The PDK used here is IHP SG13G2 with a modified .lib file: the timing, capacitance and power values were changed, while the .lef, .gds and wire RC files are unchanged. All results below are for the modified .lib, and differ from what the original PDK gives.

**src/rtl/fft_mag_pkg.sv**
```systemverilog
// Shared types and widths for the FFT spectrum magnitude block.
package fft_mag_pkg;

  localparam int SRC_W = 16;
  localparam int ABS_W = SRC_W - 1;
  localparam int MAG_W = 16;

  typedef enum logic [1:0] {
    ST_IDLE = 2'd0,
    ST_PASS = 2'd1,
    ST_SKIP = 2'd2
  } state_t;

  // max + 3/8*min, with max, min in [0, 32767] this tops out at 45053 so MAG_W never overflows
  function automatic logic [MAG_W-1:0] alpha_max_beta_min(input logic [ABS_W-1:0] mx,
                                                          input logic [ABS_W-1:0] mn);
    return MAG_W'(mx) + MAG_W'(mn >> 2) + MAG_W'(mn >> 3);
  endfunction

endpackage

```
**src/rtl/fft_mag_approx.sv**
```systemverilog
// Three-stage alpha-max-beta-min magnitude pipeline with a valid/sop/eop sideband tag.
module fft_mag_approx
  import fft_mag_pkg::*;
#(
  parameter int DATA_W = SRC_W
) (
  input  logic              clk_50m,
  input  logic              rst_n,
  input  logic [DATA_W-1:0] src_re,
  input  logic [DATA_W-1:0] src_im,
  input  logic              beat_vld,
  input  logic              beat_sop,
  input  logic              beat_eop,
  output logic [MAG_W-1:0]  mag,
  output logic              mag_vld,
  output logic              mag_sop,
  output logic              mag_eop
);

  localparam logic signed [DATA_W-1:0] MOST_NEG = {1'b1, {(DATA_W-1){1'b0}}};

  logic        [DATA_W-2:0] are_p0, aim_p0;
  logic        [DATA_W-2:0] mx_p1, mn_p1;
  logic        [MAG_W-1:0]  mag_p2;
  logic                     vld_p0, vld_p1, vld_p2;
  logic                     sop_p0, sop_p1, sop_p2;
  logic                     eop_p0, eop_p1, eop_p2;
  logic signed [DATA_W-1:0] re_s, im_s;

  assign re_s = src_re;
  assign im_s = src_im;

  function automatic logic [DATA_W-2:0] abs_sat(input logic signed [DATA_W-1:0] x);
    logic signed [DATA_W-1:0] neg;
    neg = -x;
    if (x == MOST_NEG) return {(DATA_W-1){1'b1}};
    else if (x < 0)    return neg[DATA_W-2:0];
    else               return x[DATA_W-2:0];
  endfunction

  always_ff @(posedge clk_50m) begin
    if (!rst_n) begin
      vld_p0 <= 1'b0;  sop_p0 <= 1'b0;  eop_p0 <= 1'b0;
      vld_p1 <= 1'b0;  sop_p1 <= 1'b0;  eop_p1 <= 1'b0;
      vld_p2 <= 1'b0;  sop_p2 <= 1'b0;  eop_p2 <= 1'b0;
    end else begin
      vld_p0 <= beat_vld;  sop_p0 <= beat_sop;  eop_p0 <= beat_eop;
      vld_p1 <= vld_p0;    sop_p1 <= sop_p0;    eop_p1 <= eop_p0;
      vld_p2 <= vld_p1;    sop_p2 <= sop_p1;    eop_p2 <= eop_p1;
    end
  end

  always_ff @(posedge clk_50m) begin
    // stage p0: saturating absolute values
    are_p0 <= abs_sat(re_s);
    aim_p0 <= abs_sat(im_s);
    // stage p1: order the two components
    mx_p1  <= (are_p0 >= aim_p0) ? are_p0 : aim_p0;
    mn_p1  <= (are_p0 >= aim_p0) ? aim_p0 : are_p0;
    // stage p2: magnitude estimate
    mag_p2 <= alpha_max_beta_min(mx_p1, mn_p1);
  end

  assign mag     = mag_p2;
  assign mag_vld = vld_p2;
  assign mag_sop = sop_p2;
  assign mag_eop = eop_p2;

endmodule

```
**src/rtl/fft_spectrum_mag.sv**
```systemverilog
// Frames FFT source beats, forwards the leading OUT_BINS bins as magnitudes and flags framing faults.
module fft_spectrum_mag
  import fft_mag_pkg::*;
#(
  parameter int FFT_N    = 256,
  parameter int OUT_BINS = 128
) (
  input  logic             clk_50m,
  input  logic             rst_n,
  input  logic [SRC_W-1:0] src_real,
  input  logic [SRC_W-1:0] src_imag,
  input  logic             src_valid,
  input  logic             src_sop,
  input  logic             src_eop,
  output logic [MAG_W-1:0] fft_data,
  output logic             fft_valid,
  output logic             fft_sop,
  output logic             fft_eop,
  output logic             frame_err,
  output logic [15:0]      frame_cnt
);

  localparam int               BIN_W     = $clog2(FFT_N);
  localparam logic [BIN_W-1:0] LAST_BIN  = BIN_W'(FFT_N - 1);
  localparam logic [BIN_W-1:0] PASS_LAST = BIN_W'(OUT_BINS - 1);
  localparam bit               FULL_PASS = (OUT_BINS == FFT_N);

  state_t           state, state_nxt, eff_state;
  logic [BIN_W-1:0] bin_cnt, bin_nxt, eff_bin;
  logic             fwd, fwd_sop, fwd_eop, err;
  logic [MAG_W-1:0] mag;
  logic             mag_vld, mag_sop, mag_eop;

  // A sop beat always restarts the frame at bin 0, whatever state it lands in
  assign eff_state = src_sop ? ST_PASS : state;
  assign eff_bin   = src_sop ? '0 : bin_cnt;

  always_ff @(posedge clk_50m) begin
    if (!rst_n) begin
      state   <= ST_IDLE;
      bin_cnt <= '0;
    end else begin
      state   <= state_nxt;
      bin_cnt <= bin_nxt;
    end
  end

  always_comb begin
    state_nxt = state;
    bin_nxt   = bin_cnt;
    if (src_valid) begin
      state_nxt = eff_state;
      bin_nxt   = eff_bin + 1'b1;
      case (eff_state)
        ST_PASS: begin
          if (src_eop || (eff_bin == PASS_LAST && FULL_PASS)) begin
            state_nxt = ST_IDLE;
            bin_nxt   = '0;
          end else if (eff_bin == PASS_LAST) begin
            state_nxt = ST_SKIP;
          end
        end
        ST_SKIP: begin
          if (src_eop || eff_bin == LAST_BIN) begin
            state_nxt = ST_IDLE;
            bin_nxt   = '0;
          end
        end
        default: begin
          state_nxt = ST_IDLE;
          bin_nxt   = '0;
        end
      endcase
    end
  end

  always_comb begin
    fwd     = 1'b0;
    fwd_sop = 1'b0;
    fwd_eop = 1'b0;
    err     = 1'b0;
    if (src_valid) begin
      err = src_sop && (state != ST_IDLE);
      case (eff_state)
        ST_PASS: begin
          fwd     = 1'b1;
          fwd_sop = src_sop;
          if (src_eop) begin
            fwd_eop = 1'b1;
            if (eff_bin != LAST_BIN) err = 1'b1;
          end else if (eff_bin == PASS_LAST) begin
            fwd_eop = 1'b1;
            if (FULL_PASS) err = 1'b1;
          end
        end
        ST_SKIP: begin
          if (src_eop) begin
            if (eff_bin != LAST_BIN) err = 1'b1;
          end else if (eff_bin == LAST_BIN) begin
            err = 1'b1;
          end
        end
        default: ;
      endcase
    end
  end

  fft_mag_approx #(
    .DATA_W (SRC_W)
  ) u_mag (
    .clk_50m  (clk_50m),
    .rst_n    (rst_n),
    .src_re   (src_real),
    .src_im   (src_imag),
    .beat_vld (fwd),
    .beat_sop (fwd_sop),
    .beat_eop (fwd_eop),
    .mag      (mag),
    .mag_vld  (mag_vld),
    .mag_sop  (mag_sop),
    .mag_eop  (mag_eop)
  );

  assign fft_data  = mag_vld ? mag : '0;
  assign fft_valid = mag_vld;
  assign fft_sop   = mag_sop;
  assign fft_eop   = mag_eop;

  always_ff @(posedge clk_50m) begin
    if (!rst_n) begin
      frame_err <= 1'b0;
      frame_cnt <= '0;
    end else begin
      frame_err <= err;
      if (mag_vld && mag_eop) frame_cnt <= frame_cnt + 1'b1;
    end
  end

endmodule
```
**config.mk**
```make
export PLATFORM = ihp-sg13g2
export DESIGN_NAME = fft_spectrum_mag
export DESIGN_NICKNAME = d
export VERILOG_FILES = /design/src/rtl/fft_mag_pkg.sv /design/src/rtl/fft_mag_approx.sv /design/src/rtl/fft_spectrum_mag.sv
export SDC_FILE = /design/constraint.sdc
export NUM_CORES = 1
export LEC_CHECK = 0
export BUFFER_PORTS_ARGS = -buffer_cell sg13g2_buf_2
export CELL_PAD_IN_SITES_DETAIL_PLACEMENT = 0
export CELL_PAD_IN_SITES_GLOBAL_PLACEMENT = 1
export CORE_MARGIN = 20
export CORE_UTILIZATION = 51
export DETAILED_ROUTE_END_ITERATION = 8
export LIB_FILES = /design/modified/sg13g2_stdcell_typ_1p20V_25C.lib
export PLACE_DENSITY = 0.95
export SKIP_CTS_REPAIR_TIMING = 1
export SLEW_MARGIN = 20
export SYNTH_ARGS = -nofsm -noshare
export SYNTH_HDL_FRONTEND = slang
export SYNTH_SLANG_ARGS = --single-unit
```
**constraint.sdc**
```tcl
create_clock -name clk_50m -period 7.7 [get_ports clk_50m]
set_input_delay 0.77 -clock clk_50m [delete_from_list [all_inputs] [get_ports clk_50m]]
set_output_delay 0.77 -clock clk_50m [all_outputs]
set_load 0.02 [all_outputs]
```
**ihp-sg13g2_excerpts/config.mk**
```make
# Some lines of ihp-sg13g2/config.mk
# The design's config.mk overrides what is set with ?=.
export DONT_USE_CELLS += \
sg13g2_lgcp_1 \
sg13g2_sighold \
sg13g2_slgcp_1 \
sg13g2_dfrbp_2
export IO_PLACER_V ?= Metal2
export IO_PLACER_H ?= Metal3
export CORE_MARGIN ?= 17.5
export PLACE_DENSITY ?= 0.65
export MIN_ROUTING_LAYER    ?= Metal2
export MAX_ROUTING_LAYER    ?= Metal5
```
**ihp-sg13g2_excerpts/tech.lef**
```lef
# Some lines of ihp-sg13g2/lef/sg13g2_tech.lef
LAYER Metal2
  TYPE ROUTING ;
  DIRECTION VERTICAL ;
  PITCH 0.48 ;
  WIDTH 0.20 ;
END Metal2
LAYER Metal3
  TYPE ROUTING ;
  DIRECTION HORIZONTAL ;
  PITCH 0.42 ;
  WIDTH 0.20 ;
END Metal3
LAYER Metal4
  TYPE ROUTING ;
  DIRECTION VERTICAL ;
  PITCH 0.48 ;
  WIDTH 0.20 ;
END Metal4
LAYER Metal5
  TYPE ROUTING ;
  DIRECTION HORIZONTAL ;
  PITCH 0.42 ;
  WIDTH 0.20 ;
END Metal5
# Some lines of ihp-sg13g2/lef/sg13g2_stdcell.lef
SITE CoreSite
  CLASS CORE ;
  SIZE 0.48 BY 3.78 ;
END CoreSite
```
**ihp-sg13g2_excerpts/setRC.tcl**
```tcl
# Some lines of ihp-sg13g2/setRC.tcl
# Resistance in kohm and capacitance in pF, per um of wire. Final timing uses extracted values instead.
set_layer_rc -layer Metal2 -resistance 2.53519E-03 -capacitance 1.69121E-04
set_layer_rc -layer Metal3 -resistance 1.54329E-03 -capacitance 1.82832E-04
set_layer_rc -layer Metal4 -resistance 6.31424E-04 -capacitance 1.66454E-04
set_layer_rc -layer Metal5 -resistance 6.84051E-04 -capacitance 8.57431E-05
set_wire_rc -signal -resistance 2.07259E-03 -capacitance 1.73072E-04
set_wire_rc -clock -resistance 2.48603E-03 -capacitance 1.44812E-04
```
**ihp-sg13g2_excerpts/modified/cells.lib**
```liberty
/* modified .lib: these are not the original PDK's values */
/* An excerpt, not the whole library; the values are the modified ones that the flow read. It holds,
   for a selection of cell families, the type with the most instances after synthesis of run 1. Some
   cells of the worst setup path after synthesis of run 1 are included. Delay tables are given for
   some arcs of that path, cut to the rows and columns near its slews and loads. The other tables
   are samples, cut to their first index points. Other cells, attributes and tables are omitted. */
/* /design/modified/sg13g2_stdcell_typ_1p20V_25C.lib (modified) */
library (sg13g2_stdcell_typ_1p20V_25C) {
  delay_model : table_lookup;
  capacitive_load_unit (1,pf);
  leakage_power_unit : "1pW";
  time_unit : "1ns";
  voltage_unit : "1V";
  input_threshold_pct_fall : 50;
  input_threshold_pct_rise : 50;
  nom_voltage : 1.2;
  output_threshold_pct_fall : 50;
  output_threshold_pct_rise : 50;
  slew_lower_threshold_pct_fall : 20;
  slew_lower_threshold_pct_rise : 20;
  slew_upper_threshold_pct_fall : 80;
  slew_upper_threshold_pct_rise : 80;
  power_lut_template (POWER_7x7ds1) {
    variable_1 : input_transition_time;
    variable_2 : total_output_net_capacitance;
  }
  lu_table_template (TIMING_DELAY_7x7ds1) {
    variable_1 : input_net_transition;
    variable_2 : total_output_net_capacitance;
  }
  power_lut_template (passive_POWER_7x1ds1) {
    variable_1 : input_transition_time;
  }
  cell (sg13g2_a21oi_1) {
    area : 9.072;
    cell_leakage_power : 154.544;
    pin (Y) {
      direction : "output";
      function : "!((A1*A2)+B1)";
      timing () {
        related_pin : "A1";
        timing_sense : negative_unate;
        timing_type : combinational;
        cell_rise (TIMING_DELAY_7x7ds1) {
          index_1 ("0.0186, 0.0966, 0.174");
          index_2 ("0.001, 0.0234");
          values ( \
            "0.0614524, 0.234101", \
            "0.0951686, 0.276622", \
            "0.113625, 0.312372" \
          );
        }
      }
    }
    pin (A1) {
      direction : "input";
      capacitance : 0.00304406;
      rise_capacitance : 0.00301578;
      fall_capacitance : 0.00307234;
    }
    pin (A2) {
      direction : "input";
      capacitance : 0.00307998;
      rise_capacitance : 0.00312678;
      fall_capacitance : 0.00303319;
    }
    pin (B1) {
      direction : "input";
      capacitance : 0.00290707;
      rise_capacitance : 0.00297829;
      fall_capacitance : 0.00283587;
    }
  }
  cell (sg13g2_and2_1) {
    area : 9.072;
    cell_leakage_power : 174.765;
    pin (X) {
      direction : "output";
      function : "(A*B)";
      timing () {
        related_pin : "A";
        timing_sense : positive_unate;
        timing_type : combinational;
        cell_rise (TIMING_DELAY_7x7ds1) {
          index_1 ("0.0186, 0.0966, 0.174");
          index_2 ("0.001, 0.0234");
          values ( \
            "0.0822089, 0.167502", \
            "0.122124, 0.208624", \
            "0.148318, 0.235842" \
          );
        }
      }
    }
    pin (A) {
      direction : "input";
      capacitance : 0.00302565;
      rise_capacitance : 0.0030278;
      fall_capacitance : 0.00302348;
    }
    pin (B) {
      direction : "input";
      capacitance : 0.00301798;
      rise_capacitance : 0.0030815;
      fall_capacitance : 0.00295446;
    }
  }
  cell (sg13g2_buf_1) {
    area : 7.2576;
    cell_leakage_power : 141.206;
    pin (X) {
      direction : "output";
      function : "A";
    }
    pin (A) {
      direction : "input";
      capacitance : 0.00181071;
      rise_capacitance : 0.00183418;
      fall_capacitance : 0.00178724;
    }
  }
  cell (sg13g2_buf_2) {
    area : 9.072;
    pin (X) {
      direction : "output";
      function : "A";
      timing () {
        related_pin : "A";
        timing_sense : positive_unate;
        timing_type : combinational;
        cell_fall (TIMING_DELAY_7x7ds1) {
          index_1 ("0.0186, 0.0966");
          index_2 ("0.001, 0.0468");
          values ( \
            "0.0702049, 0.140953", \
            "0.111928, 0.184171" \
          );
        }
      }
    }
    pin (A) {
      direction : "input";
      capacitance : 0.00209541;
      rise_capacitance : 0.0021304;
      fall_capacitance : 0.00206042;
    }
  }
  cell (sg13g2_dfrbpq_1) {
    area : 48.9888;
    cell_leakage_power : 1215.03;
    pin (Q) {
      direction : "output";
      function : "IQ";
      timing () {
        related_pin : "CLK";
        timing_sense : non_unate;
        timing_type : rising_edge;
        cell_rise (TIMING_DELAY_7x7ds1) {
          index_1 ("0.0186, 0.0966");
          index_2 ("0.001, 0.0234, 0.039");
          values ( \
            "0.256352, 0.363352, 0.43439", \
            "0.317968, 0.425911, 0.49714" \
          );
        }
      }
    }
    pin (CLK) {
      direction : "input";
      capacitance : 0.00282507;
      rise_capacitance : 0.00302874;
      fall_capacitance : 0.00258746;
      internal_power () {
        rise_power (passive_POWER_7x1ds1) {
          index_1 ("0.0186, 0.0966, 0.174");
          values ( \
            "0.0164597, 0.0158841, 0.0159235" \
          );
        }
      }
    }
    pin (D) {
      direction : "input";
      capacitance : 0.00144801;
      rise_capacitance : 0.00143772;
      fall_capacitance : 0.00145831;
    }
    pin (RESET_B) {
      direction : "input";
      capacitance : 0.00518839;
      rise_capacitance : 0.00519852;
      fall_capacitance : 0.00517995;
    }
    ff (IQ,IQN) {
      clear : "RESET_B'";
      clocked_on : "CLK";
      next_state : "D";
    }
  }
  cell (sg13g2_inv_1) {
    area : 5.4432;
    cell_leakage_power : 137.977;
    pin (Y) {
      direction : "output";
      function : "!(A)";
      timing () {
        related_pin : "A";
        timing_sense : negative_unate;
        timing_type : combinational;
        cell_rise (TIMING_DELAY_7x7ds1) {
          index_1 ("0.0186, 0.0966, 0.174");
          index_2 ("0.001, 0.0234, 0.039");
          values ( \
            "0.0392786, 0.162153, 0.244742", \
            "0.0760818, 0.243294, 0.329173", \
            "0.0944673, 0.307567, 0.403463" \
          );
        }
      }
    }
    pin (A) {
      direction : "input";
      capacitance : 0.00326889;
      rise_capacitance : 0.00332789;
      fall_capacitance : 0.00320991;
    }
  }
  cell (sg13g2_mux2_1) {
    area : 18.144;
    cell_leakage_power : 458.191;
    pin (X) {
      direction : "output";
      function : "(!S*A0)+(S*A1)";
      timing () {
        related_pin : "A0";
        timing_sense : positive_unate;
        timing_type : combinational;
        cell_rise (TIMING_DELAY_7x7ds1) {
          index_1 ("0.0186, 0.0966, 0.174");
          index_2 ("0.001, 0.0234");
          values ( \
            "0.104202, 0.197346", \
            "0.151042, 0.244625", \
            "0.182917, 0.277677" \
          );
        }
      }
    }
    pin (A0) {
      direction : "input";
      capacitance : 0.00297519;
      rise_capacitance : 0.00302062;
      fall_capacitance : 0.00292975;
    }
    pin (A1) {
      direction : "input";
      capacitance : 0.00308653;
      rise_capacitance : 0.00313178;
      fall_capacitance : 0.00304128;
    }
    pin (S) {
      direction : "input";
      capacitance : 0.00540383;
      rise_capacitance : 0.00545335;
      fall_capacitance : 0.00535431;
    }
  }
  cell (sg13g2_nand2_1) {
    area : 7.2576;
    cell_leakage_power : 203.114;
    pin (Y) {
      direction : "output";
      function : "!(A*B)";
      timing () {
        related_pin : "A";
        timing_sense : negative_unate;
        timing_type : combinational;
        cell_rise (TIMING_DELAY_7x7ds1) {
          index_1 ("0.0186, 0.0966, 0.174");
          index_2 ("0.001, 0.0234, 0.039");
          values ( \
            "0.0352129, 0.134633, 0.201649", \
            "0.0677437, 0.200745, 0.270151", \
            "0.0839779, 0.253127, 0.330823" \
          );
        }
      }
    }
    pin (A) {
      direction : "input";
      capacitance : 0.00227988;
      rise_capacitance : 0.00231284;
      fall_capacitance : 0.00224693;
    }
    pin (B) {
      direction : "input";
      capacitance : 0.00235271;
      rise_capacitance : 0.00244586;
      fall_capacitance : 0.00225956;
    }
  }
  cell (sg13g2_nor2_1) {
    area : 7.2576;
    cell_leakage_power : 143.458;
    pin (Y) {
      direction : "output";
      function : "!(A+B)";
    }
    pin (A) {
      direction : "input";
      capacitance : 0.00252376;
      rise_capacitance : 0.00250011;
      fall_capacitance : 0.00254742;
    }
    pin (B) {
      direction : "input";
      capacitance : 0.00242282;
      rise_capacitance : 0.002484;
      fall_capacitance : 0.00236163;
    }
  }
  cell (sg13g2_nor2b_1) {
    area : 9.072;
    pin (Y) {
      direction : "output";
      function : "!(A+!B_N)";
      timing () {
        related_pin : "B_N";
        timing_sense : positive_unate;
        timing_type : combinational;
        cell_rise (TIMING_DELAY_7x7ds1) {
          index_1 ("0.0186, 0.0966, 0.174, 0.3294, 0.6408");
          index_2 ("0.001, 0.0234");
          values ( \
            "0.120057, 0.339342", \
            "0.176066, 0.395765", \
            "0.212072, 0.432072", \
            "0.263292, 0.484622", \
            "0.333462, 0.560003" \
          );
        }
      }
    }
    pin (A) {
      direction : "input";
      capacitance : 0.00242649;
      rise_capacitance : 0.00248783;
      fall_capacitance : 0.00236515;
    }
    pin (B_N) {
      direction : "input";
      capacitance : 0.00188072;
      rise_capacitance : 0.00190579;
      fall_capacitance : 0.00185566;
    }
  }
  cell (sg13g2_nor4_1) {
    area : 10.8864;
    pin (Y) {
      direction : "output";
      function : "!(A+B+C+D)";
      timing () {
        related_pin : "A";
        timing_sense : negative_unate;
        timing_type : combinational;
        cell_rise (TIMING_DELAY_7x7ds1) {
          index_1 ("0.0186, 0.0966");
          index_2 ("0.001, 0.0234");
          values ( \
            "0.193503, 0.638945", \
            "0.235739, 0.682484" \
          );
        }
      }
    }
    pin (A) {
      direction : "input";
      capacitance : 0.002479;
      rise_capacitance : 0.00245049;
      fall_capacitance : 0.0025075;
    }
    pin (B) {
      direction : "input";
      capacitance : 0.00249249;
      rise_capacitance : 0.00248491;
      fall_capacitance : 0.00250006;
    }
    pin (C) {
      direction : "input";
      capacitance : 0.00246703;
      rise_capacitance : 0.00247852;
      fall_capacitance : 0.00245554;
    }
    pin (D) {
      direction : "input";
      capacitance : 0.00235105;
      rise_capacitance : 0.0024273;
      fall_capacitance : 0.00227481;
    }
  }
  cell (sg13g2_o21ai_1) {
    area : 9.072;
    cell_leakage_power : 239.35;
    pin (Y) {
      direction : "output";
      function : "!((A1+A2)*B1)";
      timing () {
        related_pin : "A1";
        timing_sense : negative_unate;
        timing_type : combinational;
        cell_rise (TIMING_DELAY_7x7ds1) {
          index_1 ("0.0186, 0.0966, 0.174");
          index_2 ("0.001, 0.0234, 0.039");
          values ( \
            "0.124325, 0.415946, 0.61563", \
            "0.177348, 0.47622, 0.67643", \
            "0.211824, 0.527803, 0.728746" \
          );
        }
      }
      internal_power () {
        related_pin : "B1";
        rise_power (POWER_7x7ds1) {
          index_1 ("0.0186, 0.0966");
          index_2 ("0.001, 0.0234");
          values ( \
            "0.00201958, 0.00263202", \
            "0.00183669, 0.00235055" \
          );
        }
      }
    }
    pin (A1) {
      direction : "input";
      capacitance : 0.0032704;
      rise_capacitance : 0.00336025;
      fall_capacitance : 0.00318055;
    }
    pin (A2) {
      direction : "input";
      capacitance : 0.00324038;
      rise_capacitance : 0.00342171;
      fall_capacitance : 0.00305905;
    }
    pin (B1) {
      direction : "input";
      capacitance : 0.00311334;
      rise_capacitance : 0.00320063;
      fall_capacitance : 0.00302605;
    }
  }
  cell (sg13g2_or2_1) {
    area : 9.072;
    cell_leakage_power : 163.151;
    pin (X) {
      direction : "output";
      function : "(A+B)";
      timing () {
        related_pin : "A";
        timing_sense : positive_unate;
        timing_type : combinational;
        cell_rise (TIMING_DELAY_7x7ds1) {
          index_1 ("0.0186, 0.0966, 0.174");
          index_2 ("0.001, 0.0234");
          values ( \
            "0.0935687, 0.203086", \
            "0.15526, 0.265646", \
            "0.195045, 0.306874" \
          );
        }
      }
    }
    pin (A) {
      direction : "input";
      capacitance : 0.00207375;
      rise_capacitance : 0.00206581;
      fall_capacitance : 0.00208168;
    }
    pin (B) {
      direction : "input";
      capacitance : 0.00192958;
      rise_capacitance : 0.00197313;
      fall_capacitance : 0.00188603;
    }
  }
  cell (sg13g2_tiehi) {
    area : 7.2576;
    cell_leakage_power : 103.938;
    pin (L_HI) {
      direction : "output";
      function : "1";
    }
  }
  cell (sg13g2_xnor2_1) {
    area : 14.5152;
    cell_leakage_power : 336.947;
    pin (Y) {
      direction : "output";
      function : "!(A^B)";
      timing () {
        related_pin : "A";
        timing_sense : non_unate;
        timing_type : combinational;
        cell_rise (TIMING_DELAY_7x7ds1) {
          index_1 ("0.0186, 0.0966, 0.174");
          index_2 ("0.001, 0.0234");
          values ( \
            "0.0772425, 0.264709", \
            "0.116352, 0.310388", \
            "0.140647, 0.349841" \
          );
        }
      }
      internal_power () {
        related_pin : "B";
        rise_power (POWER_7x7ds1) {
          index_1 ("0.0186, 0.0966, 0.174");
          index_2 ("0.001, 0.0234");
          values ( \
            "0.00763647, 0.00760474", \
            "0.00731277, 0.00746412", \
            "0.00731813, 0.0074775" \
          );
        }
      }
    }
    pin (A) {
      direction : "input";
      capacitance : 0.00556557;
      rise_capacitance : 0.00559843;
      fall_capacitance : 0.00553271;
    }
    pin (B) {
      direction : "input";
      capacitance : 0.00503743;
      rise_capacitance : 0.00505851;
      fall_capacitance : 0.00501634;
    }
  }
}
```
# results with the modified .lib
* Use of the excerpt's cells after synthesis of run 1
** Instances and area
- dfrbpq_1 :: count 110, area of all instances 5388.8 sq um
- nand2_1 :: count 79, area of all instances 573.4 sq um
- nor2_1 :: count 75, area of all instances 544.3 sq um
- o21ai_1 :: count 71, area of all instances 644.1 sq um
- xnor2_1 :: count 51, area of all instances 740.3 sq um
- and2_1 :: count 48, area of all instances 435.5 sq um
- inv_1 :: count 43, area of all instances 234.1 sq um
- a21oi_1 :: count 42, area of all instances 381.0 sq um
- buf_1 :: count 30, area of all instances 217.7 sq um
- nor2b_1 :: count 27, area of all instances 244.9 sq um
- mux2_1 :: count 25, area of all instances 453.6 sq um
- buf_2 :: count 13, area of all instances 117.9 sq um
- nor4_1 :: count 8, area of all instances 87.1 sq um
- or2_1 :: count 7, area of all instances 63.5 sq um
- tiehi :: count 1, area of all instances 7.3 sq um
- types not in the excerpt (17) :: count 162, area of all instances 1911.6 sq um
- total :: count 792, area of all instances 12045.0 sq um

* Worst setup path after synthesis of run 1, arc by arc
OpenSTA, ideal clock, no wires.
** Launch
- Path type :: in2reg
- Arrival at the input port :: 0.7700 ns
** Arc by arc
- nor4_1 :: pins A to Y, edges fall to rise, input transition 0.0000 ns, load 0.0044 pF, arc delay 0.2508 ns, arrival at the output 1.0208 ns
- nor2b_1 :: pins B_N to Y, edges rise to rise, input transition 0.2258 ns, load 0.0044 pF, arc delay 0.2625 ns, arrival at the output 1.2833 ns
- nor2b_1 :: pins B_N to Y, edges rise to rise, input transition 0.0963 ns, load 0.0044 pF, arc delay 0.2091 ns, arrival at the output 1.4924 ns
- nor2b_1 :: pins B_N to Y, edges rise to rise, input transition 0.0931 ns, load 0.0050 pF, arc delay 0.2125 ns, arrival at the output 1.7049 ns
- nand2b_1 :: pins B to Y, edges rise to fall, input transition 0.1008 ns, load 0.0077 pF, arc delay 0.1456 ns, arrival at the output 1.8505 ns
- nor3_1 :: pins C to Y, edges fall to rise, input transition 0.1013 ns, load 0.0050 pF, arc delay 0.1961 ns, arrival at the output 2.0467 ns
- nand2b_1 :: pins B to Y, edges rise to fall, input transition 0.1876 ns, load 0.0077 pF, arc delay 0.1776 ns, arrival at the output 2.2243 ns
- nor3_1 :: pins C to Y, edges fall to rise, input transition 0.1182 ns, load 0.0082 pF, arc delay 0.2536 ns, arrival at the output 2.4779 ns
- nor2b_1 :: pins B_N to Y, edges rise to rise, input transition 0.2538 ns, load 0.0049 pF, arc delay 0.2770 ns, arrival at the output 2.7548 ns
- nand3b_1 :: pins B to Y, edges rise to fall, input transition 0.1040 ns, load 0.0021 pF, arc delay 0.1388 ns, arrival at the output 2.8937 ns
- buf_2 :: pins A to X, edges fall to fall, input transition 0.0839 ns, load 0.0096 pF, arc delay 0.1187 ns, arrival at the output 3.0124 ns
- buf_4 :: pins A to X, edges fall to fall, input transition 0.0348 ns, load 0.0225 pF, arc delay 0.0979 ns, arrival at the output 3.1103 ns
- nand2_1 :: pins A to Y, edges fall to rise, input transition 0.0374 ns, load 0.0014 pF, arc delay 0.0451 ns, arrival at the output 3.1554 ns
** At the end point
- Arrival :: 3.1554 ns
- Data required time :: 7.4923 ns
- Slack :: 4.3368 ns

# results with the modified .lib
==> impl_metrics.env, run 1 <==
export IMPL_synth_cells=792
export IMPL_clk_latency_ps=320
export IMPL_synth_seq_area_share=0.4474
export IMPL_grtUsageTotal=0.06477
export IMPL_status="finished with violations"
export IMPL_synth_simple_area_share=0.2312
export IMPL_relSlewSlack=0.8239
export IMPL_cts_root_buf="buf_8"
export IMPL_synthXorXnorAreaFrac=0.09761
export IMPL_cts_tree="built"
export IMPL_core_area_um2=22570
export IMPL_grt_overflow_total=0
export IMPL_cts_buffer_depth=2
export IMPL_cts_made_buffers=17
export IMPL_grt_use_metal3=0.1111
export IMPL_ys_ff_latch=110
export IMPL_setup_viol_count_final=0
export IMPL_cts_sinks=110
export IMPL_setup_tns_ps=0
export IMPL_required_ps=7810
export IMPL_drtIter0Drc=226
export IMPL_grt_max_degree=17
export IMPL_hold_viol=0
export IMPL_clkTransAtPathRegs_ps=30
export IMPL_synth_top_area_frac=0.4474
export IMPL_num_rows=39
export IMPL_synth_commonest_cells="dfrbpq_1 (110), nand2_1 (79), nor2_1 (75), o21ai_1 (71), xnor2_1 (51)"
export IMPL_grtUsagemetal4=0
export IMPL_p_per_area_nw_per_um2=160.0
export IMPL_crit_family="compound AO/OA/AOI/OAI gates"
export IMPL_via_per_inst=5.442
export IMPL_cellLeakagePower_uw=1.104
export IMPL_fin_crit_ps=3878
export IMPL_critPathMostFrequentCell="o21ai_1"
export IMPL_synth_compound_area_frac=0.1259
export IMPL_arrival_ps=3980
export IMPL_irDropWorstVdd_mv=4.122
export IMPL_layout_setup_ws_ps=3822
export IMPL_tapcell_inserted=0
export IMPL_netlist_top_cell_by_area="dfrbpq_1"
export IMPL_crit_path_max_incr_delay_ps=500
export IMPL_yosys_warnings=1
export IMPL_violations="max-fanout violations"
export IMPL_cp_start_kind="register"
export IMPL_synth_main_ff_cell="dfrbpq_1"
export IMPL_final_nets=1007
export IMPL_place_port_buffers=72
export IMPL_wirelength_um=17450
export IMPL_start_util=0.5336
export IMPL_grt_pass1_wl_um=29010
export IMPL_ant_nets=0
export IMPL_wl_per_cell_um=17.99
export IMPL_fin_area_um2=14000
export IMPL_postSynthAreaPerCell_um2=15.21
export IMPL_fanout_violations=1
export IMPL_grt_busiest_layer="Metal2"
export IMPL_drt_pass1_iterations=5
export IMPL_grtUsagemetal2=0.1521
export IMPL_whs_ps=416.8
export IMPL_cp_end_kind="register"
export IMPL_die_area_um2=37510
export IMPL_synth_comb_area_leader="simple AND/OR/NAND/NOR gates"
export IMPL_hold_class="reg -> reg"
export IMPL_area_growth_pct=16.24
export IMPL_synth_most_common_cell="dfrbpq_1"
export IMPL_drc_errors=0
export IMPL_drv_cap=0
export IMPL_die_w_um=193.7
export IMPL_max_freq_mhz=257.9
export IMPL_dp_slack_ps=3590
export IMPL_worst_slew_pin_slew_ps=441.5
export IMPL_criticalPathCategory="reg -> reg"
export IMPL_synth_area_leaders="dfrbpq_1 (45%), xnor2_1 (6.1%), o21ai_1 (5.3%)"
export IMPL_drv_slew=0
export IMPL_cp_num_buf_inv=1
export IMPL_synth_area_um2=12050
export IMPL_htreeDepth=4
export IMPL_gp_congestion=0.5346
export IMPL_io_pin_count=73
export IMPL_die_h_um=193.7
export IMPL_rsz0062_at_grt="no"
export IMPL_antennaDiodeCount=0
export IMPL_synth_mux_area_frac=0.03766
export IMPL_grt_pass1_vias=5425
export IMPL_dpl_instance_area_um2=13220
export IMPL_period_share=0.5036
export IMPL_dp_hpwl_um=13330
export IMPL_num_vias=5279
export IMPL_antenna_found_initial=0
export IMPL_synth_distinct_cells=32
export IMPL_drive_above_1_share=0.1000
export IMPL_fin_skew_ps=8.128
export IMPL_path_cells="buf_1 -> xor2_1 -> and2_1 -> a22oi_1 -> nand3_1 -> a21oi_2 -> o21ai_1 -> a21oi_2 -> o21ai_1 -> nor2b_1 -> o21ai_1 -> xnor2_1"
export IMPL_path_max_fanout=8
export IMPL_critPathSlowestCell="o21ai_1"
registers in the layout, summed over array words and instances, names as in the netlist, 2 cells and up:
name          cells
bin_cnt           8
state             2
u_mag.mx_p1      15
u_mag.mag        16
u_mag.are_p0     15
u_mag.aim_p0     15
frame_cnt        16
u_mag.mn_p1      13
cell type report:
cell class	instances	area, um^2
clock buffers	19	778.4
fillers	1207	8571
repair buffers	102	870.9
flip-flops and latches	110	5389
inverters	43	234.1
multi-input cells	586	5931
tie cells	110	798.3
routing by layer:
layer	routed length, um	vias up
Metal3	8160	55
Metal4	229	0
Metal2	9062	2280
Metal5	0	-
Metal1	-	2944
path summary, 6_finish.rpt:
| path | start | cells past startpoint | slack [ps] | end |
|---|---|---|---|---|
| min reg2reg | u_mag.eop_p0 | 1 | 420 | u_mag.eop_p1 |
| max | u_mag.mx_p1[2] | 12 | 3820 | u_mag.mag[14] |
| min | u_mag.eop_p0 | 1 | 420 | u_mag.eop_p1 |
| max reg2reg | u_mag.mx_p1[2] | 12 | 3820 | u_mag.mag[14] |
logic make-up (layout without fill, tap and decap cells):
logic type,Yosys count,after routing
AOI/OAI and AO/OA,153,153
xor gates and xnor gates,81,81
buffers and inverters,95,164
DFF,110,110
muxes,25,25
other,1,110
and+or+nand+nor,327,327
through the flow:
step	util	cells	total power [uW]
after floorplan	-	901	1736
final	0.6203	970	2241
after CTS	0.6203	970	2250
after global placement	0.5858	951	1792
after global routing	0.6203	970	2331
after detailed placement	0.5858	951	1797
where the power goes:
part / switching (uW) / total [uW] / internal [uW]
clock network: 145 / 450 / 304
registers: 38.1 / 1370 / 1330
logic: 221 / 426 / 204
worst register-to-register path: stages, from the launching register on:
cell,delay (ps)
dfrbpq_1,370
buf_1,210
xor2_1,320
and2_1,190
a22oi_1,200
nand3_1,230
a21oi_2,150
o21ai_1,410
a21oi_2,350
o21ai_1,500
nor2b_1,340
o21ai_1,220
xnor2_1,170
layout by cell type, fill, tap and decap left out:
cell,synthesis,routed
nand4_1,4,4
nor2b_1,27,27
dfrbpq_1,110,110
buf_8,2,1
buf_2,13,72
or2_1,7,7
a22oi_1,21,21
nor4_1,8,8
xnor2_1,51,51
nand2b_1,26,26
and2_1,48,48
xor2_1,30,30
buf_1,30,30
inv_1,43,43
or3_1,2,2
buf_4,7,2
a21o_1,7,7
o21ai_1,71,71
and3_1,5,5
a221oi_1,9,9
a21oi_1,42,42
or4_1,1,1
tiehi,1,110
nand2_2,1,1
buf_16,0,16
nor2_1,75,75
mux2_1,25,25
nor3_1,18,18
a21oi_2,3,3
nand3_1,19,19
nor4_2,2,2
nand2_1,79,79
nand3b_1,5,5
(Power assumes the default switching activity.)
==> inputs of run 2 (changes only) <==
--- a/config.mk
+++ b/config.mk
@@ -5,14 +5,15 @@
 export SDC_FILE = /design/constraint.sdc
 export NUM_CORES = 1
 export LEC_CHECK = 0
+export ABC_AREA = 1
 export BUFFER_PORTS_ARGS = -buffer_cell sg13g2_buf_2
 export CELL_PAD_IN_SITES_DETAIL_PLACEMENT = 0
 export CELL_PAD_IN_SITES_GLOBAL_PLACEMENT = 1
 export CORE_MARGIN = 20
-export CORE_UTILIZATION = 51
+export CORE_UTILIZATION = 42
 export DETAILED_ROUTE_END_ITERATION = 8
 export LIB_FILES = /design/modified/sg13g2_stdcell_typ_1p20V_25C.lib
-export PLACE_DENSITY = 0.95
+export PLACE_DENSITY = 0.9
 export SKIP_CTS_REPAIR_TIMING = 1
 export SLEW_MARGIN = 20
 export SYNTH_ARGS = -nofsm -noshare
==> constraint.sdc (replaced) <==
create_clock -name clk_50m -period 3.3 [get_ports clk_50m]
set_input_delay 0.33 -clock clk_50m [delete_from_list [all_inputs] [get_ports clk_50m]]
set_output_delay 0.33 -clock clk_50m [all_outputs]
set_load 0.02 [all_outputs]
# results with the modified .lib
==> run 2 against run 1 <==
The flow still finishes with violations (max-fanout violations). Highest routed layer unchanged. Via count fell by 18%. Wire length fell by 20%. Die area rose by 4.2%. Worst hold slack got worse by 180 ps. Synthesized cell count fell by 13%. Core utilization fell by 9.4 points. Register-to-register slack got worse by 3600 ps. Maximum frequency rose by 25%. Non-clock buffer count rose by 10. First-iteration DRC count fell by 49%. Power rose by 120%.
==> impl_metrics.env, run 2 <==
export IMPL_status="finished with violations"
export IMPL_violations="max-fanout violations"
export IMPL_comb_power_share=0.132
export IMPL_grt_overflow_total=0
export IMPL_io_pin_count=73
export IMPL_drt_pass1_iterations=4
export IMPL_rsz0062_at_grt="yes"
export IMPL_r2r_end="frame_cnt[15]"
export IMPL_arrival_ps=3190
export IMPL_crit_path_max_incr_delay_ps=310
export IMPL_num_rows=41
export IMPL_synth_distinct_cells=32
export IMPL_synth_cells=689
export IMPL_rrSetupSlack_ps=200
export IMPL_critPathSlowestCell="dfrbpq_1"
export IMPL_setup_viol_count_final=0
export IMPL_p_sw_frac=0.1505
export IMPL_synth_most_common_cell="dfrbpq_1"
export IMPL_via_per_inst=4.727
export IMPL_p_per_area_nw_per_um2=377.4
export IMPL_num_vias=4306
export IMPL_die_h_um=197.7
export IMPL_grt_pass1_vias=4301
export IMPL_worstHoldPathCells=2
export IMPL_fin_skew_ps=7.835
export IMPL_r2r_cells=25
export IMPL_start_util=0.4281
export IMPL_grt_pass1_wl_um=22670
export IMPL_cts_sinks=110
export IMPL_n_fill_cell=1422
export IMPL_htreeDepth=4
export IMPL_hold_viol=0
export IMPL_clk_latency_ps=320
export IMPL_synth_top_area_frac=0.5159
export IMPL_drive_above_1_share=0.1679
export IMPL_final_nets=948
export IMPL_wirelength_um=14030
export IMPL_fanout_violations=1
export IMPL_worst_slew_pin_slew_ps=356.7
export IMPL_path_max_fanout=3
export IMPL_netlist_top_cell_by_area="dfrbpq_1"
export IMPL_area_growth_pct=23.05
export IMPL_required_ps=3390
export IMPL_gp_congestion=0.5218
export IMPL_place_port_buffers=72
export IMPL_tapcell_inserted=0
export IMPL_cts_root_buf="buf_8"
export IMPL_relSlewSlack=0.8577
export IMPL_yosys_warnings=1
export IMPL_ys_ff_latch=110
export IMPL_ant_nets=0
export IMPL_postSynthAreaPerCell_um2=15.16
export IMPL_critPathMostFrequentCell="nand2_2"
export IMPL_grtUsageTotal=0.04873
export IMPL_die_area_um2=39090
export IMPL_cp_num_buf_inv=8
export IMPL_max_freq_mhz=322.6
export IMPL_die_w_um=197.7
export IMPL_cts_made_buffers=17
export IMPL_cts_buffer_depth=2
export IMPL_drv_slew=0
export IMPL_drc_errors=0
export IMPL_cp_end_kind="register"
export IMPL_fin_crit_ps=3100
export IMPL_synth_commonest_cells="dfrbpq_1 (110), nand2_1 (99), inv_1 (91), nor2_1 (89), a21oi_1 (52)"
export IMPL_synth_main_ff_cell="dfrbpq_1"
export IMPL_seq_power_share=0.653
export IMPL_clkTransAtPathRegs_ps=30
export IMPL_synth_seq_area_share=0.5159
export IMPL_internal_power_uw=4120
export IMPL_cellLeakagePower_uw=1.423
export IMPL_finalPower_uw=4851
export IMPL_crit_family="simple AND/OR/NAND/NOR gates"
export IMPL_final_core_util=0.5268
export IMPL_whs_ps=238.3
export IMPL_antenna_found_initial=0
export IMPL_min_to="u_mag.are_p0[13]"
export IMPL_irDropWorstVdd_mv=9.412
export IMPL_cts_tree="built"
export IMPL_final_common_cell="tiehi"
export IMPL_worstReg2RegStart="frame_cnt[0]"
export IMPL_antennaDiodeCount=0
export IMPL_grt_max_degree=17
export IMPL_setup_tns_ps=0
export IMPL_layout_setup_ws_ps=200.2
export IMPL_synth_area_um2=10450
export IMPL_power_switching_uw=730.2
export IMPL_hold_class="in -> reg"
export IMPL_dp_slack_ps=-6.690
export IMPL_layout_common_cells="tiehi (110), dfrbpq_1 (105), nand2_1 (93)"
export IMPL_dp_hpwl_um=11330
export IMPL_hold_path_startpoint="src_real[13]"
export IMPL_synth_area_leaders="dfrbpq_1 (52%), nand2_1 (6.9%), nor2_1 (6.2%)"
export IMPL_drv_cap=0
export IMPL_wl_per_cell_um=15.40
export IMPL_drtIter0Drc=116
export IMPL_core_area_um2=24400
export IMPL_period_share=0.9393
export IMPL_cp_start_kind="register"
export IMPL_p_clk_frac=0.215
export IMPL_criticalPathCategory="reg -> reg"
==> run 2: cell types whose count changed in the layout (fill, tap and decap cells not counted), sizes merged, moves of 10 or more <==
cell,change
o21ai,-47
mux2,-25
nor2,+19
inv,+57
nor2b,-14
nand2,+34
and2,-25
xor2,-18
buf,+10
==> run 2: per-layer routing <==
metal   GRT usage  wire (um)
Metal5          0          0
Metal2     0.1124       7377
Metal3    0.08527       6523
Metal4          0        125
==> run 2: cell families (layout without fill, tap and decap cells) <==
| kind of cell | count (synthesis) | after routing | share of synthesized area |
|---|---|---|---|
| AND/OR/NAND/NOR | 312 | 312 | 0.2486 |
| buffers and inverters | 118 | 231 | 0.07348 |
| flip-flops | 110 | 110 | 0.5159 |
| AO/OA/AOI/OAI | 93 | 93 | 0.08490 |
| XOR/XNOR | 55 | 55 | 0.07643 |
| other | 1 | 110 | 0.0006948 |
==> run 2: worst max-delay path by stage <==
| stage | from | end | slack, ps | cells past startpoint |
|---|---|---|---|---|
| after floorplan | u_mag.mag_vld | frame_cnt[15] | 80 | 26 |
| after global placement | src_imag[0] | u_mag.aim_p0[12] | 160 | 16 |
| after detailed placement | src_imag[0] | u_mag.aim_p0[12] | -7 | 16 |
| after CTS | u_mag.mag_vld | frame_cnt[15] | 110 | 24 |
| after global routing | frame_cnt[0] | frame_cnt[15] | -100 | 25 |
| final | frame_cnt[0] | frame_cnt[15] | 200 | 25 |
==> run 2: per-stage QoR <==
stage	instances	instance area [um^2]
finish	911	12850
CTS	889	12620
global placement	870	11840
global route	911	12850
floorplan	798	11240
detailed placement	870	11840
==> run 2: final cells by class <==
cell class,instances,area [um^2],area share
Clock buffer,19,778.4,0.06056
Inverter,100,591.5,0.04602
Timing Repair Buffer,112,947.1,0.07369
Tie cell,110,798.3,0.06211
Multi-Input combinational cell,460,4340,0.3377
Sequential cell,110,5398,0.4200
==> run 2: power groups by stage <==
stage               Combinational, uW  Clock [uW]  Sequential (uW)
floorplan                         534           0             3170
global placement                  621           0             3190
detailed placement                630           0             3190
CTS                               630        1070             3170
global route                      744        1110             3180
finish                            642        1040             3170
==> inputs of run 3 (changes only) <==
--- a/config.mk
+++ b/config.mk
@@ -14,6 +14,7 @@
 export DETAILED_ROUTE_END_ITERATION = 8
 export LIB_FILES = /design/modified/sg13g2_stdcell_typ_1p20V_25C.lib
 export PLACE_DENSITY = 0.9
+export RECOVER_POWER = 25
 export SKIP_CTS_REPAIR_TIMING = 1
 export SLEW_MARGIN = 20
 export SYNTH_ARGS = -nofsm -noshare
# results with the modified .lib
==> run 3 against run 2 <==
The flow still finishes with violations (max-fanout violations). Die area unchanged. Combinational power about the same. Sequential power about the same. Worst hold slack unchanged. Power about the same. Clock skew unchanged. Register-to-register slack about the same.
==> impl_metrics.env, run 3 (synthesized netlist as in run 2, its figures left out) <==
export IMPL_cellLeakagePower_uw=1.424
export IMPL_period_share=0.9392
export IMPL_path_max_fanout=3
export IMPL_r2r_end="frame_cnt[15]"
export IMPL_seq_power_share=0.653
export IMPL_relSlewSlack=0.8578
export IMPL_htreeDepth=4
export IMPL_criticalPathCategory="reg -> reg"
export IMPL_cp_end_kind="register"
export IMPL_violations="max-fanout violations"
export IMPL_setup_viol_count_final=0
export IMPL_required_ps=3390
export IMPL_critPathSlowestCell="dfrbpq_1"
export IMPL_r2r_cells=25
export IMPL_dpl_instance_area_um2=11840
export IMPL_comb_power_share=0.132
export IMPL_hold_class="in -> reg"
export IMPL_clkTransAtPathRegs_ps=30
export IMPL_power_switching_uw=729.9
export IMPL_cts_sinks=110
export IMPL_grt_pass1_wl_um=22670
export IMPL_p_clk_frac=0.215
export IMPL_drv_cap=0
export IMPL_fin_crit_ps=3099
export IMPL_dp_hpwl_um=11330
export IMPL_n_fill_cell=1422
export IMPL_area_growth_pct=22.91
export IMPL_grt_overflow_total=0
export IMPL_drv_slew=0
export IMPL_rsz0062_at_grt="yes"
export IMPL_core_area_um2=24400
export IMPL_crit_family="simple AND/OR/NAND/NOR gates"
export IMPL_irDropWorstVdd_mv=9.412
export IMPL_worst_slew_pin_slew_ps=356.6
export IMPL_io_pin_count=73
export IMPL_place_port_buffers=72
export IMPL_drtIter0Drc=110
export IMPL_worstHoldPathCells=2
export IMPL_p_per_area_nw_per_um2=377.8
export IMPL_die_area_um2=39090
export IMPL_grtUsageTotal=0.04873
export IMPL_wirelength_um=14020
export IMPL_arrival_ps=3190
export IMPL_via_per_inst=4.731
export IMPL_status="finished with violations"
export IMPL_fanout_violations=1
export IMPL_final_common_cell="tiehi"
export IMPL_max_freq_mhz=322.6
export IMPL_min_to="u_mag.are_p0[13]"
export IMPL_crit_path_max_incr_delay_ps=310
export IMPL_worstReg2RegStart="frame_cnt[0]"
export IMPL_gp_congestion=0.5218
export IMPL_drt_pass1_iterations=4
export IMPL_cp_start_kind="register"
export IMPL_hold_viol=0
export IMPL_num_rows=41
export IMPL_start_util=0.4281
export IMPL_drc_errors=0
export IMPL_cts_root_buf="buf_8"
export IMPL_antennaDiodeCount=0
export IMPL_die_h_um=197.7
export IMPL_fin_skew_ps=7.835
export IMPL_grt_pass1_vias=4301
export IMPL_internal_power_uw=4119
export IMPL_drive_above_1_share=0.1592
export IMPL_ant_nets=0
export IMPL_layout_common_cells="tiehi (110), dfrbpq_1 (105), nand2_1 (93)"
export IMPL_p_sw_frac=0.1505
export IMPL_wl_per_cell_um=15.39
export IMPL_cp_num_buf_inv=8
export IMPL_hold_path_startpoint="src_real[13]"
export IMPL_grt_max_degree=17
export IMPL_cts_tree="built"
export IMPL_final_core_util=0.5262
export IMPL_cts_buffer_depth=2
export IMPL_fin_area_um2=12840
export IMPL_critPathMostFrequentCell="nand2_2"
export IMPL_die_w_um=197.7
export IMPL_final_nets=948
export IMPL_rrSetupSlack_ps=200
export IMPL_num_vias=4310
export IMPL_antenna_found_initial=0
export IMPL_clk_latency_ps=320
export IMPL_cts_made_buffers=17
export IMPL_tapcell_inserted=0
==> run 3: cell count changes in the layout (fill, tap and decap cells not counted) <==
cell | before | now
inv_1 | 88 | 89
buf_2 | 74 | 67
buf_1 | 38 | 45
inv_2 | 5 | 4
==> run 3: routing by layer <==
layer	routed length [um]	track usage
Metal5	0	0
Metal3	6535	0.08527
Metal2	7357	0.1124
Metal4	125	0
==> run 3: how the worst max path moves through the flow <==
stage / slack (ps) / cells past startpoint / to / start
floorplan: 80 / 26 / frame_cnt[15] / u_mag.mag_vld
global placement: 160 / 16 / u_mag.aim_p0[12] / src_imag[0]
detailed placement: -7 / 16 / u_mag.aim_p0[12] / src_imag[0]
CTS: 110 / 24 / frame_cnt[15] / u_mag.mag_vld
global route: -100 / 25 / frame_cnt[15] / frame_cnt[0]
finish: 200 / 25 / frame_cnt[15] / frame_cnt[0]
==> run 3: area by class of cell <==
type / count / area, um^2 / area share
flip-flops and latches: 110 / 5398 / 0.4204
multi-input cells: 460 / 4340 / 0.3380
repair buffers: 112 / 934.4 / 0.07278
tie cells: 110 / 798.3 / 0.06218
clock buffers: 19 / 778.4 / 0.06063
inverters: 100 / 589.7 / 0.04593
==> run 3: per-stage QoR <==
step           hold slack, ps  total power [uW]  TNS [ps]  setup WS [ps]  instances
3_5_place_dp            401.8              3822    -6.690         -6.690        870
2_1_floorplan           395.8              3704         0          80.67        798
4_1_cts                 207.8              4868         0          106.8        889
3_3_place_gp            399.8              3811         0          164.7        870
6_report                238.3              4851         0          200.6        911
5_1_grt                 229.5              5036    -331.0         -100.2        911
==> run 3: power by group through the flow <==
stage | clock network (uW) | logic, uW | registers, uW
after floorplan | 0 | 534 | 3170
after global placement | 0 | 621 | 3190
after detailed placement | 0 | 630 | 3190
after CTS | 1070 | 630 | 3170
after global routing | 1110 | 744 | 3180
final | 1040 | 642 | 3170
